File: src/rtl/tia_pkg.sv
// Shared constants and the LFSR next-state function for the TIA horizontal counter.
// The HC_* values are the counter states reached after 0/4/8/17/19/37/56 steps from zero.
package tia_pkg;

  localparam int HC_WIDTH = 6;

  localparam logic [HC_WIDTH-1:0] HC_SHB  = 6'b000000;  // index 0: line start
  localparam logic [HC_WIDTH-1:0] HC_SHS  = 6'b111100;  // index 4: hsync on
  localparam logic [HC_WIDTH-1:0] HC_RHS  = 6'b110111;  // index 8: hsync off
  localparam logic [HC_WIDTH-1:0] HC_RHB  = 6'b101110;  // index 17: hblank off (no hmove)
  localparam logic [HC_WIDTH-1:0] HC_LRHB = 6'b101011;  // index 19: late hblank off
  localparam logic [HC_WIDTH-1:0] HC_CNT  = 6'b110110;  // index 37: centre
  localparam logic [HC_WIDTH-1:0] HC_END  = 6'b010100;  // index 56: last count

  function automatic logic [HC_WIDTH-1:0] hc_next(input logic [HC_WIDTH-1:0] q);
    return {q[0] ~^ q[1], q[HC_WIDTH-1:1]};
  endfunction

endpackage

File: src/rtl/tia_horizontal_counter_if.sv
// Signal bundle between the timing front end (biphase generator, register decoder)
// and the horizontal counter.
// No valid/ready handshake: phi1/phi2 are level enables sampled each clk; rsync and
// hmove are single-clk strobes; shb/hcenter/line_end are single-clk pulses.
interface tia_horizontal_counter_if;
  import tia_pkg::*;

  logic                phi1;
  logic                phi2;
  logic                rsync;
  logic                hmove;
  logic [HC_WIDTH-1:0] hc;
  logic                hblank;
  logic                hsync;
  logic                shb;
  logic                hcenter;
  logic                line_end;

  modport master (
    output phi1, phi2, rsync, hmove,
    input  hc, hblank, hsync, shb, hcenter, line_end
  );

  modport slave (
    input  phi1, phi2, rsync, hmove,
    output hc, hblank, hsync, shb, hcenter, line_end
  );

endinterface

File: src/rtl/tia_lfsr6.sv
// Two-phase master/slave 6-bit polynomial counter: phi1 computes the next value into
// the master stage, phi2 commits the master stage into the visible count.
module tia_lfsr6
  import tia_pkg::*;
(
  input  logic                clk,
  input  logic                rl,
  input  logic                phi1,
  input  logic                phi2,
  input  logic                load_zero,
  output logic [HC_WIDTH-1:0] q,
  output logic [HC_WIDTH-1:0] master
);

  // Both phases high at once is illegal and leaves both stages untouched.
  always_ff @(posedge clk or negedge rl) begin
    if (!rl) begin
      q      <= '0;
      master <= '0;
    end else if (phi1 && !phi2) begin
      master <= load_zero ? '0 : hc_next(q);
    end else if (phi2 && !phi1) begin
      q <= master;
    end
  end

endmodule

File: src/rtl/tia_horizontal_counter.sv
// TIA horizontal counter: runs the two-phase LFSR and decodes each committed count
// into hblank/hsync levels and the line start, centre and end pulses.
module tia_horizontal_counter
  import tia_pkg::*;
(
  input  logic                     clk,
  input  logic                     rl,
  tia_horizontal_counter_if.slave  bus
);

  logic                p1_edge;
  logic                p2_edge;
  logic                load_zero;
  logic                rsync_pend;
  logic                hmove_lat;
  logic                hblank_q;
  logic                hsync_q;
  logic                shb_q;
  logic                hcenter_q;
  logic                line_end_q;
  logic [HC_WIDTH-1:0] hc_q;
  logic [HC_WIDTH-1:0] master;

  assign p1_edge   = bus.phi1 & ~bus.phi2;
  assign p2_edge   = bus.phi2 & ~bus.phi1;
  // A strobe on the same clk as phi1 is honoured on that very edge.
  assign load_zero = rsync_pend | bus.rsync | (hc_q == HC_END);

  tia_lfsr6 u_lfsr (
    .clk       (clk),
    .rl        (rl),
    .phi1      (bus.phi1),
    .phi2      (bus.phi2),
    .load_zero (load_zero),
    .q         (hc_q),
    .master    (master)
  );

  // Decodes look at master on the commit edge, so they land together with hc.
  always_ff @(posedge clk or negedge rl) begin
    if (!rl) begin
      rsync_pend <= 1'b0;
      hmove_lat  <= 1'b0;
      hblank_q   <= 1'b1;
      hsync_q    <= 1'b0;
      shb_q      <= 1'b0;
      hcenter_q  <= 1'b0;
      line_end_q <= 1'b0;
    end else begin
      shb_q      <= 1'b0;
      hcenter_q  <= 1'b0;
      line_end_q <= 1'b0;

      if (p1_edge)
        rsync_pend <= 1'b0;
      else if (bus.rsync)
        rsync_pend <= 1'b1;

      if (bus.hmove)
        hmove_lat <= 1'b1;
      else if (p2_edge && master == HC_SHB)
        hmove_lat <= 1'b0;

      if (p2_edge) begin
        if (master == HC_SHB) begin
          hblank_q <= 1'b1;
          shb_q    <= 1'b1;
        end
        if (master == HC_SHS)
          hsync_q <= 1'b1;
        if (master == HC_RHS)
          hsync_q <= 1'b0;
        if (master == HC_RHB && !hmove_lat)
          hblank_q <= 1'b0;
        if (master == HC_LRHB)
          hblank_q <= 1'b0;
        if (master == HC_CNT)
          hcenter_q <= 1'b1;
        if (master == HC_END)
          line_end_q <= 1'b1;
      end
    end
  end

  assign bus.hc       = hc_q;
  assign bus.hblank   = hblank_q;
  assign bus.hsync    = hsync_q;
  assign bus.shb      = shb_q;
  assign bus.hcenter  = hcenter_q;
  assign bus.line_end = line_end_q;

endmodule

File: src/flat_wrapper.sv
// flat-port wrapper written by rule: the top's interface ports become plain ports
module tia_horizontal_counter_flat import tia_pkg::*;
  (clk, rl, bus_phi1, bus_phi2, bus_rsync, bus_hmove, bus_hc, bus_hblank, bus_hsync, bus_shb, bus_hcenter, bus_line_end);
  tia_horizontal_counter_if bus_i ();
  input  logic clk;
  input  logic rl;
  input wire logic [$bits(bus_i.phi1)-1:0] bus_phi1;
  input wire logic [$bits(bus_i.phi2)-1:0] bus_phi2;
  input wire logic [$bits(bus_i.rsync)-1:0] bus_rsync;
  input wire logic [$bits(bus_i.hmove)-1:0] bus_hmove;
  output wire logic [$bits(bus_i.hc)-1:0] bus_hc;
  output wire logic [$bits(bus_i.hblank)-1:0] bus_hblank;
  output wire logic [$bits(bus_i.hsync)-1:0] bus_hsync;
  output wire logic [$bits(bus_i.shb)-1:0] bus_shb;
  output wire logic [$bits(bus_i.hcenter)-1:0] bus_hcenter;
  output wire logic [$bits(bus_i.line_end)-1:0] bus_line_end;
  assign bus_i.phi1 = bus_phi1;
  assign bus_i.phi2 = bus_phi2;
  assign bus_i.rsync = bus_rsync;
  assign bus_i.hmove = bus_hmove;
  assign bus_hc = bus_i.hc;
  assign bus_hblank = bus_i.hblank;
  assign bus_hsync = bus_i.hsync;
  assign bus_shb = bus_i.shb;
  assign bus_hcenter = bus_i.hcenter;
  assign bus_line_end = bus_i.line_end;
  tia_horizontal_counter u_core (.clk(clk), .rl(rl), .bus(bus_i));
endmodule
File: config.mk
export PLATFORM = asap7
export DESIGN_NAME = tia_horizontal_counter_flat
export DESIGN_NICKNAME = d
export VERILOG_FILES = /design/src/rtl/tia_pkg.sv /design/src/rtl/tia_horizontal_counter_if.sv /design/src/rtl/tia_lfsr6.sv /design/src/rtl/tia_horizontal_counter.sv /design/src/flat_wrapper.sv
export SDC_FILE = /design/constraint.sdc
export NUM_CORES = 1
export LEC_CHECK = 0
export ABC_AREA = 1
export BUFFER_PORTS_ARGS = -buffer_cell BUFx3_ASAP7_75t_R
export CELL_PAD_IN_SITES_DETAIL_PLACEMENT = 1
export CELL_PAD_IN_SITES_GLOBAL_PLACEMENT = 1
export CORE_MARGIN = 1
export CORE_UTILIZATION = 44
export CORNER = TC
export CTS_CLUSTER_DIAMETER = 40
export DETAILED_ROUTE_END_ITERATION = 16
export GPL_ROUTABILITY_DRIVEN = 0
export HOLD_SLACK_MARGIN = 12.0
export PLACE_DENSITY_LB_ADDON = 0.1
export REMOVE_ABC_BUFFERS = 1
export SYNTH_ARGS = -nofsm -noshare
export SYNTH_HDL_FRONTEND = slang
export SYNTH_SLANG_ARGS = --single-unit
File: constraint.sdc
# times in ps, capacitances in fF
create_clock -name clk -period 260 [get_ports clk]
set_clock_uncertainty 10 [all_clocks]
set_input_delay 26 -clock clk [delete_from_list [all_inputs] [get_ports clk]]
set_output_delay 26 -clock clk [all_outputs]
set_load 5 [all_outputs]
* Yosys cells after proc, flatten, opt, wreduce, memory -nomap -nowiden
Index checks and enable logic that the tools add are counted.
** Storage, ports and cells
- Logic and storage cells :: 55
- Output and inout bits :: 11
- Bits of input ports :: 6
- Flip-flop bits (word level) :: 19
** Cells by class
- Reduce and logical (&&, ||, !) cells :: 15
- Bitwise gates (word level) :: 8
- Muxes and demuxes :: 16
- Eq/ne operators :: 7
** Operator list (number)
- == test 6 bit (second input constant) :: 5
- two-way mux 1 bit :: 15
- == test 6 x 5 -> 1 bit (second input constant) :: 2
- zero test 6 bit :: 1
- two-way mux 6 bit :: 1
- AND reduction 2 bit :: 3
- nonzero test 2 bit :: 3
- logical AND 1 bit :: 4
- zero test 1 bit :: 3
- NOT 1 bit :: 3
- nonzero test 3 bit :: 1
- AND 1 bit :: 2
- OR 1 bit :: 2
- XNOR 1 bit :: 1

* Longest topological paths before layout
Gate-level depths: netlist (run 1).
- Depth after elaboration :: 5
- Depth in mapped cells :: 5

* By module
From an unflattened synthesis (run 1), not the netlist that was laid out.
** Unflattened totals
- Cells, all modules :: 118
- Area total of the unflattened synthesis :: 16.957 sq um
** Modules (own cells, without submodules)
- tia_lfsr6 :: times used 1, area each 9.375 sq um, cells an instance 57, sequential area each 4.549 sq um
- tia_horizontal_counter :: times used 1, area each 7.582 sq um, cells an instance 61, sequential area each 2.654 sq um

* Worst setup path after synthesis (run 1)
Ideal clock, no wire load.
- Path type :: register to register
- Start point :: register u_core.u_lfsr.master[2]
- End point :: register u_core.hblank_q (netlist: u_core.bus.hblank)
- Cell stages (with the launch flop) :: 6
- Required time :: 225.6 ps
- Arrival :: 156.7 ps
- Path slack :: 68.9 ps
- Cell sequence :: DFFASRHQNx1 > INVx1 > NOR2x1 > NAND2x1 > OAI21x1 > AOI21x1
** Between the ends
- Cells in the longest elaborated chain, start to end :: 4
- Elaborated cells between the ends (all ways) :: 8
- Those cells by class :: eq/ne: 2; mux: 2; reduce/logical: 4
** RTL lines
- start: declaration :: RTL line tia_lfsr6.sv:12 : output logic [HC_WIDTH-1:0] master
- start signal: assignment :: RTL line tia_lfsr6.sv:21 : master <= load_zero ? '0 : hc_next(q);
- == test 6 bit :: RTL line tia_horizontal_counter.sv:73 : if (master == HC_RHB && !hmove_lat)
- logical AND 1 bit :: RTL line tia_horizontal_counter.sv:73
- nonzero test 3 bit (no source line) / two-way mux 1 bit (equally long branches)
- AND reduction 2 bit (no source line) / two-way mux 1 bit (equally long branches)
- end signal: assignment :: RTL line tia_horizontal_counter.sv:66 : hblank_q <= 1'b1;
- end signal: assignment :: RTL line tia_horizontal_counter.sv:74 : hblank_q <= 1'b0;
- end signal: assignment :: RTL line tia_horizontal_counter.sv:76 : hblank_q <= 1'b0;
- end: declaration :: RTL line tia_horizontal_counter.sv:16 : logic hblank_q;
Several ways; a longest one is shown, not always the timed one.
A chain may end at the register's enable or synchronous reset.

* Final worst setup path (run 1)
- Start point :: register u_core.u_lfsr.q[1]
- End point :: output bus_hc[1]
** RTL lines
- start: declaration :: RTL line tia_lfsr6.sv:11 : output logic [HC_WIDTH-1:0] q,
- start signal: assignment :: RTL line tia_lfsr6.sv:23 : q <= master;
- end: declaration :: RTL line flat_wrapper.sv:11 : output wire logic [$bits(bus_i.hc)-1:0] bus_hc;
No word-level cell between the ends.

==> flow_summary.ini, run 1 <==
[sta]
period_share_pct = 79.4
tns_ps = 0
setup_viol = 0
drv_slew = 0
fin_crit_ps = 206
rsz0062_at_grt = no
hold_violations = 0
clock.fmax_mhz = 4840
worst_pin_slew_ps = 85.1
relSlewSlack_pct = 73.4

[die]
dieArea_sq_um = 60.7
die_width_microns = 7.79
io_pins = 17
die_y_microns = 7.79
core-area_sq_um = 32.5
rows = 21
initial_core_util_pct = 45.5

[grt]
grt_pass1_vias = 1072
grt_use_total_pct = 6.22
grt_max_degree = 20
grt_pass1_wl_microns = 469
gr-total-overflow = 0

[finish]
register_area_sq_um = 7.20
finish.net_count = 163
fillers = 269
area_growth_pct = 29.1
utilization_pct = 58.7
multiInputGateArea_sq_um = 6.24
final_cells = 198
n_antenna_cell = 0
drive_above_1_share_pct = 26.3

[clock_network]
cts_max_level = 1
cts_setup_buffers = 0
cts-resized-gates = 0
cts_root_buf = BUFx2
cts.sinks = 19
clk_latency_ps = 46
clkTransAtPathRegs_ps = 34
cts_buffers = 3
clk_path_buf_depth = 2
cts_tree = built

[logic_synthesis]
synth_ff_type = DFFASRHQNx1
synth_area_leaders = DFFASRHQNx1 (49%), NOR2x1 (12%), NAND2x1 (6.5%), INVx1 (5.6%), AO21x1 (5.3%)
yosys.area.top_type = DFFASRHQNx1
synth_common_cells = NOR2x1 (20), DFFASRHQNx1 (19), INVx1 (19), NAND2x1 (11), AO21x1 (9)
synthDistinctLibCells = 18
ys_seq_area_share_pct = 48.8
synth_top_area_share_pct = 48.8
async_flop_share_pct = 100
synthCells = 108
synth.avg_cell_area_sq_um = 0.137
syn-cell-area_sq_um = 14.8
ys_ff_latch = 19
yosysMostFrequentCell = NOR2x1
ys_warn_count = 1

[routing]
ant_nets = 0
dr.pass1.iters = 2
vias = 1043
drt_iter0_markers = 26
routedWlPerCell_microns = 1.40
drc = 0
routed_via_density = 5.27
wl_microns = 278

[worst_hold_path]
min_path_type = in2reg
hp-start = bus_phi1

[power_and_ir_drop]
seq_power_share_pct = 45.5
p_switching_mw = 0.0503
ir_worst_vdd_v = 0.00478
power.internal_mw = 0.0853
power_density_nw_per_um2 = 7120
clockPowerShare_pct = 31.3
p_comb_share_pct = 23.2
p_leak_nw = 13.6
power.share.switching_pct = 37.1
power_mw = 0.136

[critical_path]
critPathMaxFanout = 3
cp-startpoint = u_core.u_lfsr.q[1]
end_kind = output pin
cp-start-kind = register
crit_type = reg2out
r2r_start = u_core.u_lfsr.master[1]
cp_data_arrival_time_ps = 170
required_ps = 224

[place]
hpwl_microns = 218
dp_cells = 182
port_buffers = 16

[flow_run]
cap_violations = 0

[outcome]
status = completed
==> flip-flops by register name (all words and copies together) (netlist names) <==
signal                cells
u_core.bus.hsync          1
u_core.rsync_pend         1
u_core.u_lfsr.q           6
u_core.bus.hblank         1
u_core.u_lfsr.master      6
u_core.bus.hcenter        1
u_core.bus.line_end       1
u_core.hmove_lat          1
u_core.bus.shb            1
==> kinds of logic after synthesis <==
family | after synthesis | share of synthesized area, %
and+or+nand+nor | 43 | 27.1
buffers and inverters | 23 | 8.60
AOI/OAI and AO/OA | 22 | 15.2
other | 1 | 0.296
DFF | 19 | 48.8
==> power groups by stage <==
stage / clock, mW / combinational (mW) / sequential [mW]
2_1_floorplan: 0 / 0.0204 / 0.0632
3_3_place_gp: 0 / 0.0290 / 0.0637
3_5_place_dp: 0 / 0.0291 / 0.0638
4_1_cts: 0.0431 / 0.0314 / 0.0618
5_1_grt: 0.0460 / 0.0332 / 0.0619
6_report: 0.0424 / 0.0315 / 0.0617
==> through the flow <==
step                hold WS (ps)  setup WS, ps  cell area, sq um
floorplan                  -10.7          68.8              15.3
global placement            22.1          58.7              17.9
detailed placement          22.1          55.5              17.9
CTS                         13.4          51.8              19.0
global route                15.7          46.8              19.0
finish                      14.7          53.6              19.0
==> final timing paths <==
| path | to | slack, ps | depth (start not counted) |
|---|---|---|---|
| setup reg to reg | u_core.hmove_lat | 56 | 4 |
| min in group asynchronous | u_core.u_lfsr.master[2] | 19 | 4 |
| max in group asynchronous | u_core.bus.hblank | 171 | 4 |
| setup / recovery | bus_hc[1] | 54 | 2 |
| hold reg to reg | u_core.bus.hsync | 57 | 3 |
| hold / removal | u_core.u_lfsr.master[5] | 15 | 4 |
==> what timing repair did <==
action                                 in CTS  in global routing
setup endpoints to repair                   0                  0
endpoints found under the hold margin      27                  1
hold buffers                               11                  1
==> metal layers <==
metal | track usage, % | wire length [microns]
M2 | 13.4 | 103
M6 | 0 | 0
M3 | 13.0 | 139
M4 | 2.24 | 26
M5 | 1.74 | 10
M7 | 0 | 0
==> final cells by class <==
type,count,share of cell area [%]
clock buffer,4,1.53
inverter,21,5.13
multi-input combinational,65,32.8
sequential,19,37.8
tap,42,6.43
tie,19,4.36
timing repair buffer,28,11.9
==> critical path, stage by stage, from the launching register on <==
cell         delay [ps]
DFFASRHQNx1          74
INVx1                23
BUFx3                28
==> placed cells by master, fill, tap and decap left out, drive strengths merged <==
| master | netlist | final |
|---|---|---|
| OAI21 | 6 | 6 |
| AND2 | 1 | 1 |
| AOI21 | 3 | 3 |
| NAND3 | 1 | 1 |
| AND4 | 3 | 3 |
| AO21 | 13 | 13 |
| BUF | 2 | 32 |
| NAND2 | 12 | 12 |
| INV | 21 | 21 |
| NOR2 | 21 | 21 |
| AND3 | 5 | 5 |
| DFFASRHQN | 19 | 19 |
| TIEHI | 1 | 19 |
Power figures use the tool's default switching activity.
==> inputs of run 2 (changes only) <==
--- a/config.mk
+++ b/config.mk
@@ -10,7 +10,7 @@
 export CELL_PAD_IN_SITES_DETAIL_PLACEMENT = 1
 export CELL_PAD_IN_SITES_GLOBAL_PLACEMENT = 1
 export CORE_MARGIN = 1
-export CORE_UTILIZATION = 44
+export CORE_UTILIZATION = 40
 export CORNER = TC
 export CTS_CLUSTER_DIAMETER = 40
 export DETAILED_ROUTE_END_ITERATION = 16
==> constraint.sdc (replaced) <==
# times in ps, capacitances in fF
create_clock -name clk -period 175 [get_ports clk]
set_clock_uncertainty 10 [all_clocks]
set_input_delay 17.5 -clock clk [delete_from_list [all_inputs] [get_ports clk]]
set_output_delay 17.5 -clock clk [all_outputs]
set_load 5 [all_outputs]
==> run 2 against run 1 <==
Net effect: the run now ends with setup timing unresolved; first-iteration DRC count is 58% lower; non-clock buffer count is 37 higher; worst hold slack better by 2.3 ps; via count is 14% higher; sequential power is 47% higher; cell count is 20% higher; sequential share of layout area is 6.7 points lower; register-to-register slack worse by 67 ps; worst setup slack worse by 89 ps; critical path depth is 2 higher; cell area is 22% higher; flip-flop and latch count stayed put.
==> flow_summary.ini, run 2 (synthesis gave the netlist of run 1 again) <==
[outcome]
status = finished, violations left
violations = setup timing

[finish]
drive_above_1_share_pct = 47.7
utilization_pct = 65.0
final_common_cell = BUFx3
n_antenna_cell = 0
finish.net_count = 200
top_regs = u_core.u_lfsr.master: 6 flops, u_core.u_lfsr.q: 6 flops
mostFrequentLayoutCells = BUFx3 (42), BUFx2 (19), DFFASRHQNx1 (19), TIEHIx1 (19), NOR2x1 (16)
final_cells = 237
area_growth_pct = 56.9

[die]
dieArea_sq_um = 65.2
core-area_sq_um = 35.6
die_width_microns = 8.07
initial_core_util_pct = 41.4
io_pins = 17
rows = 22
die_y_microns = 8.07

[routing]
wl_microns = 365
ant_nets = 0
routed_via_density = 5.04
routedWlPerCell_microns = 1.54
dr.pass1.iters = 2
vias = 1194
drc = 0
drt_iter0_markers = 11

[sta]
setup_viol = 17
hold_violations = 0
clock.fmax_mhz = 4760
fin_crit_ps = 210
rsz0062_at_grt = yes
relSlewSlack_pct = 72.2
drv_slew = 0
worst_pin_slew_ps = 89.1
fin_ws_ps = -35.0
period_share_pct = 120

[place]
dp_cells = 199
port_buffers = 16
hpwl_microns = 234

[critical_path]
cp_data_arrival_time_ps = 182
crit_type = reg2out
cp_cell_sequence = BUFx3 > INVx2 > BUFx3 > BUFx6f
cp-start-kind = register
critPathMaxFanout = 2
slowest_stage = DFFASRHQNx1
required_ps = 148
ff2ff_path_depth = 4
critical_path.max_stage_delay_ps = 66
end_kind = output pin
cp_common_cell = BUFx3

[clock_network]
cts_root_buf = BUFx2
clk_path_buf_depth = 2
cts_tree = built
cts_buffers = 3
clk_latency_ps = 48
cts_max_level = 1
cts.sinks = 19
clkTransAtPathRegs_ps = 33

[grt]
grt_use_total_pct = 7.31
grt_max_degree = 20
gr-total-overflow = 0
grt_pass1_vias = 1242
grt_pass1_wl_microns = 584

[worst_hold_path]
min_path_type = in2reg
min_path_cells = 5

[power_and_ir_drop]
ir_worst_vdd_v = 0.00373
power_density_nw_per_um2 = 9660
p_leak_nw = 22.3

[flow_run]
cap_violations = 0
[run 2: critical path: cells and delay by family (launching register included)]
kind | cells | cell delay (ps)
buf+inv | 4 | 68
flops | 1 | 66
[run 2: layout make-up]
| type | count | area, sq um |
|---|---|---|
| timing repair buffer | 65 | 5.93 |
| tap | 44 | 1.28 |
| fill | 288 | 12.5 |
| multi-input combinational | 65 | 6.47 |
| sequential | 19 | 7.20 |
| clock buffer | 4 | 0.292 |
| tie | 19 | 0.831 |
| inverter | 21 | 1.14 |
[run 2: what timing repair did]
item,CTS,global route
gates resized for setup,27,3
pin swaps,7,5
setup buffers,17,3
hold buffers,15,0
setup endpoints to repair,15,23
gates cloned,0,0
hold endpoints to repair,32,0
[run 2: worst paths after layout]
kind / end / slack (ps) / from
max: bus_hc[1] / -35 / u_core.u_lfsr.q[1]
min: u_core.bus.hcenter / 17 / bus_phi2
max reg2reg: u_core.bus.shb / -11 / u_core.u_lfsr.master[0]
min reg2reg: u_core.hmove_lat / 59 / u_core.hmove_lat
max in group asynchronous: u_core.bus.hblank / 77 / rl
min in group asynchronous: u_core.u_lfsr.q[0] / 27 / rl
[run 2: power breakdown]
group | internal (mW) | leakage [nW] | switching, mW
sequential | 0.0865 | 2.89 | 0.00422
clock | 0.0233 | 0.273 | 0.0409
combinational | 0.0314 | 19.1 | 0.0374
[run 2: metrics by stage]
| step | area, sq um | power [mW] | TNS [ps] | hold slack (ps) | setup WS (ps) |
|---|---|---|---|---|---|
| finish | 23.2 | 0.224 | -172 | 17.0 | -35.0 |
| global route | 23.2 | 0.231 | -291 | 16.0 | -42.5 |
| CTS | 22.9 | 0.224 | -164 | 13.0 | -35.9 |
| detailed placement | 19.2 | 0.142 | -46.3 | 14.0 | -16.2 |
| global placement | 19.2 | 0.142 | -35.4 | 13.7 | -12.2 |
| floorplan | 15.3 | 0.124 | -49.5 | -19.2 | -16.2 |
[run 2: layer usage]
metal | routed length (microns) | track usage (%)
M7 | 0 | 0
M6 | 0 | 0
M5 | 12 | 2.91
M4 | 19 | 1.89
M3 | 203 | 16.7
M2 | 129 | 13.8
==> inputs of run 3 (changes only) <==
--- a/config.mk
+++ b/config.mk
@@ -18,6 +18,7 @@
 export HOLD_SLACK_MARGIN = 12.0
 export PLACE_DENSITY_LB_ADDON = 0.1
 export REMOVE_ABC_BUFFERS = 1
+export SKIP_LAST_GASP = 1
 export SYNTH_ARGS = -nofsm -noshare
 export SYNTH_HDL_FRONTEND = slang
 export SYNTH_SLANG_ARGS = --single-unit
==> run 3 against run 2 <==
Net effect: the flow still finishes with violations (setup timing); global-route usage did not move; utilization fell by 0.16 points; register-to-register slack about the same; power decreased by 0.56%; sequential share of layout area rose by 0.079 points; worst hold slack got worse by 0.20 ps; cell area shrank 0.25%; fmax increased by 0.38%; combinational power is 1% lower; die area stayed put; routed wire length shrank 3.6%; first-iteration DRC count grew 18%.
==> flow_summary.ini, run 3 (synthesis gave the netlist of run 1 again) <==
[finish]
final_cells = 237
drive_above_1_share_pct = 47.2
finish.net_count = 200
n_antenna_cell = 0
top_regs = u_core.u_lfsr.master: 6 flops, u_core.u_lfsr.q: 6 flops
final_common_cell = BUFx3
multiInputGateArea_sq_um = 6.42
area_growth_pct = 56.5
register_area_sq_um = 7.20
fillers = 287
mostFrequentLayoutCells = BUFx3 (42), BUFx2 (19), DFFASRHQNx1 (19), TIEHIx1 (19), NOR2x1 (17)

[outcome]
violations = setup timing
status = finished, violations left

[critical_path]
cp-startpoint = u_core.u_lfsr.q[1]
cp_data_arrival_time_ps = 182
critPathMaxFanout = 2
end_kind = output pin
critical_path.max_stage_delay_ps = 65
crit_type = reg2out
r2r_start = u_core.u_lfsr.q[2]
cp-start-kind = register
cp_common_cell = BUFx3
slowest_stage = DFFASRHQNx1
cp_cell_sequence = BUFx3 > INVx2 > BUFx3 > BUFx6f
required_ps = 148

[clock_network]
clk_path_buf_depth = 2
cts.sinks = 19
cts_buffers = 3
cts_tree = built
cts_max_level = 1
clk_latency_ps = 47
clkTransAtPathRegs_ps = 32
cts_root_buf = BUFx2

[routing]
drt_iter0_markers = 13
routed_via_density = 5.03
dr.pass1.iters = 3
ant_nets = 0
drc = 0
wl_microns = 352
vias = 1193
routedWlPerCell_microns = 1.49

[sta]
drv_slew = 0
worst_pin_slew_ps = 87.6
hold_violations = 0
relSlewSlack_pct = 72.6
period_share_pct = 120
rsz0062_at_grt = yes
fin_ws_ps = -34.2
fin_crit_ps = 209
setup_viol = 17
clock.fmax_mhz = 4780

[worst_hold_path]
min_path_type = in2reg
hp-start = bus_phi2

[die]
dieArea_sq_um = 65.2
io_pins = 17
core-area_sq_um = 35.6
rows = 22
die_width_microns = 8.07
initial_core_util_pct = 41.4
die_y_microns = 8.07

[power_and_ir_drop]
power_density_nw_per_um2 = 9630
power_mw = 0.222
ir_worst_vdd_v = 0.00357
p_leak_nw = 22.3

[grt]
grt_pass1_vias = 1241
grt_pass1_wl_microns = 584
gr-total-overflow = 0
grt_max_degree = 20
grt_use_total_pct = 7.31

[flow_run]
cap_violations = 0

[place]
place_ws_ps = -16.2
hpwl_microns = 234
port_buffers = 16
dp_cells = 199
run 3: cell types whose count changed in the layout (fill, tap and decap cells not counted):
cell,change
NOR2x1,+1
NOR2x2,-1
run 3: routing by layer:
layer / vias to the layer above / GRT usage (%) / wire, microns
M7: - / 0 / 0
M6: 0 / 0 / 0
M5: 0 / 2.91 / 12
M4: 13 / 1.89 / 21
M3: 46 / 16.7 / 196
M2: 650 / 13.9 / 121
M1: 484 / - / -
run 3: path summary, 6_finish.rpt:
check | depth (start not counted) | endpoint | slack (ps)
min reg2reg | 2 | u_core.hmove_lat | 59
min in group asynchronous | 5 | u_core.u_lfsr.q[0] | 26
max | 4 | bus_hc[1] | -34
max in group asynchronous | 5 | u_core.bus.hblank | 78
max reg2reg | 5 | u_core.u_lfsr.master[1] | -12
min | 5 | u_core.bus.hcenter | 17
run 3: power breakdown:
| group | switching, mW | internal (mW) | leakage, nW |
|---|---|---|---|
| Combinational | 0.0367 | 0.0314 | 19.1 |
| Clock | 0.0403 | 0.0233 | 0.273 |
| Sequential | 0.00416 | 0.0865 | 2.89 |
| Total | 0.0812 | 0.141 | 22.3 |
run 3: worst max-delay path, delay by kind of cell, from the launching register on:
kind,cells,cell delay [ps]
buf+inv,4,68
flops,1,65
run 3: area by class of cell:
class,count,share of cell area (%)
Tap cell,44,5.56
Inverter,21,4.92
Clock buffer,4,1.26
Tie cell,19,3.60
Sequential cell,19,31.2
Multi-Input combinational cell,65,27.8
Timing Repair Buffer,65,25.7
run 3: per-stage QoR:
step,hold WS [ps],setup TNS [ps],utilization (%),instance area [sq um]
2_1_floorplan,-19.2,-49.5,-,15.3
3_3_place_gp,13.7,-35.4,54.1,19.2
3_5_place_dp,14.0,-46.3,54.1,19.2
4_1_cts,13.0,-167,64.1,22.8
5_1_grt,16.1,-281,64.9,23.1
6_report,16.8,-167,64.9,23.1
run 3: timing repair:
| item | CTS | global route |
|---|---|---|
| hold buffers | 15 | 0 |
| endpoints found under the hold margin | 32 | 0 |
| gates resized for setup | 25 | 3 |
| pin swaps | 7 | 4 |
| setup buffers | 17 | 3 |
| endpoints found under the setup margin | 15 | 23 |
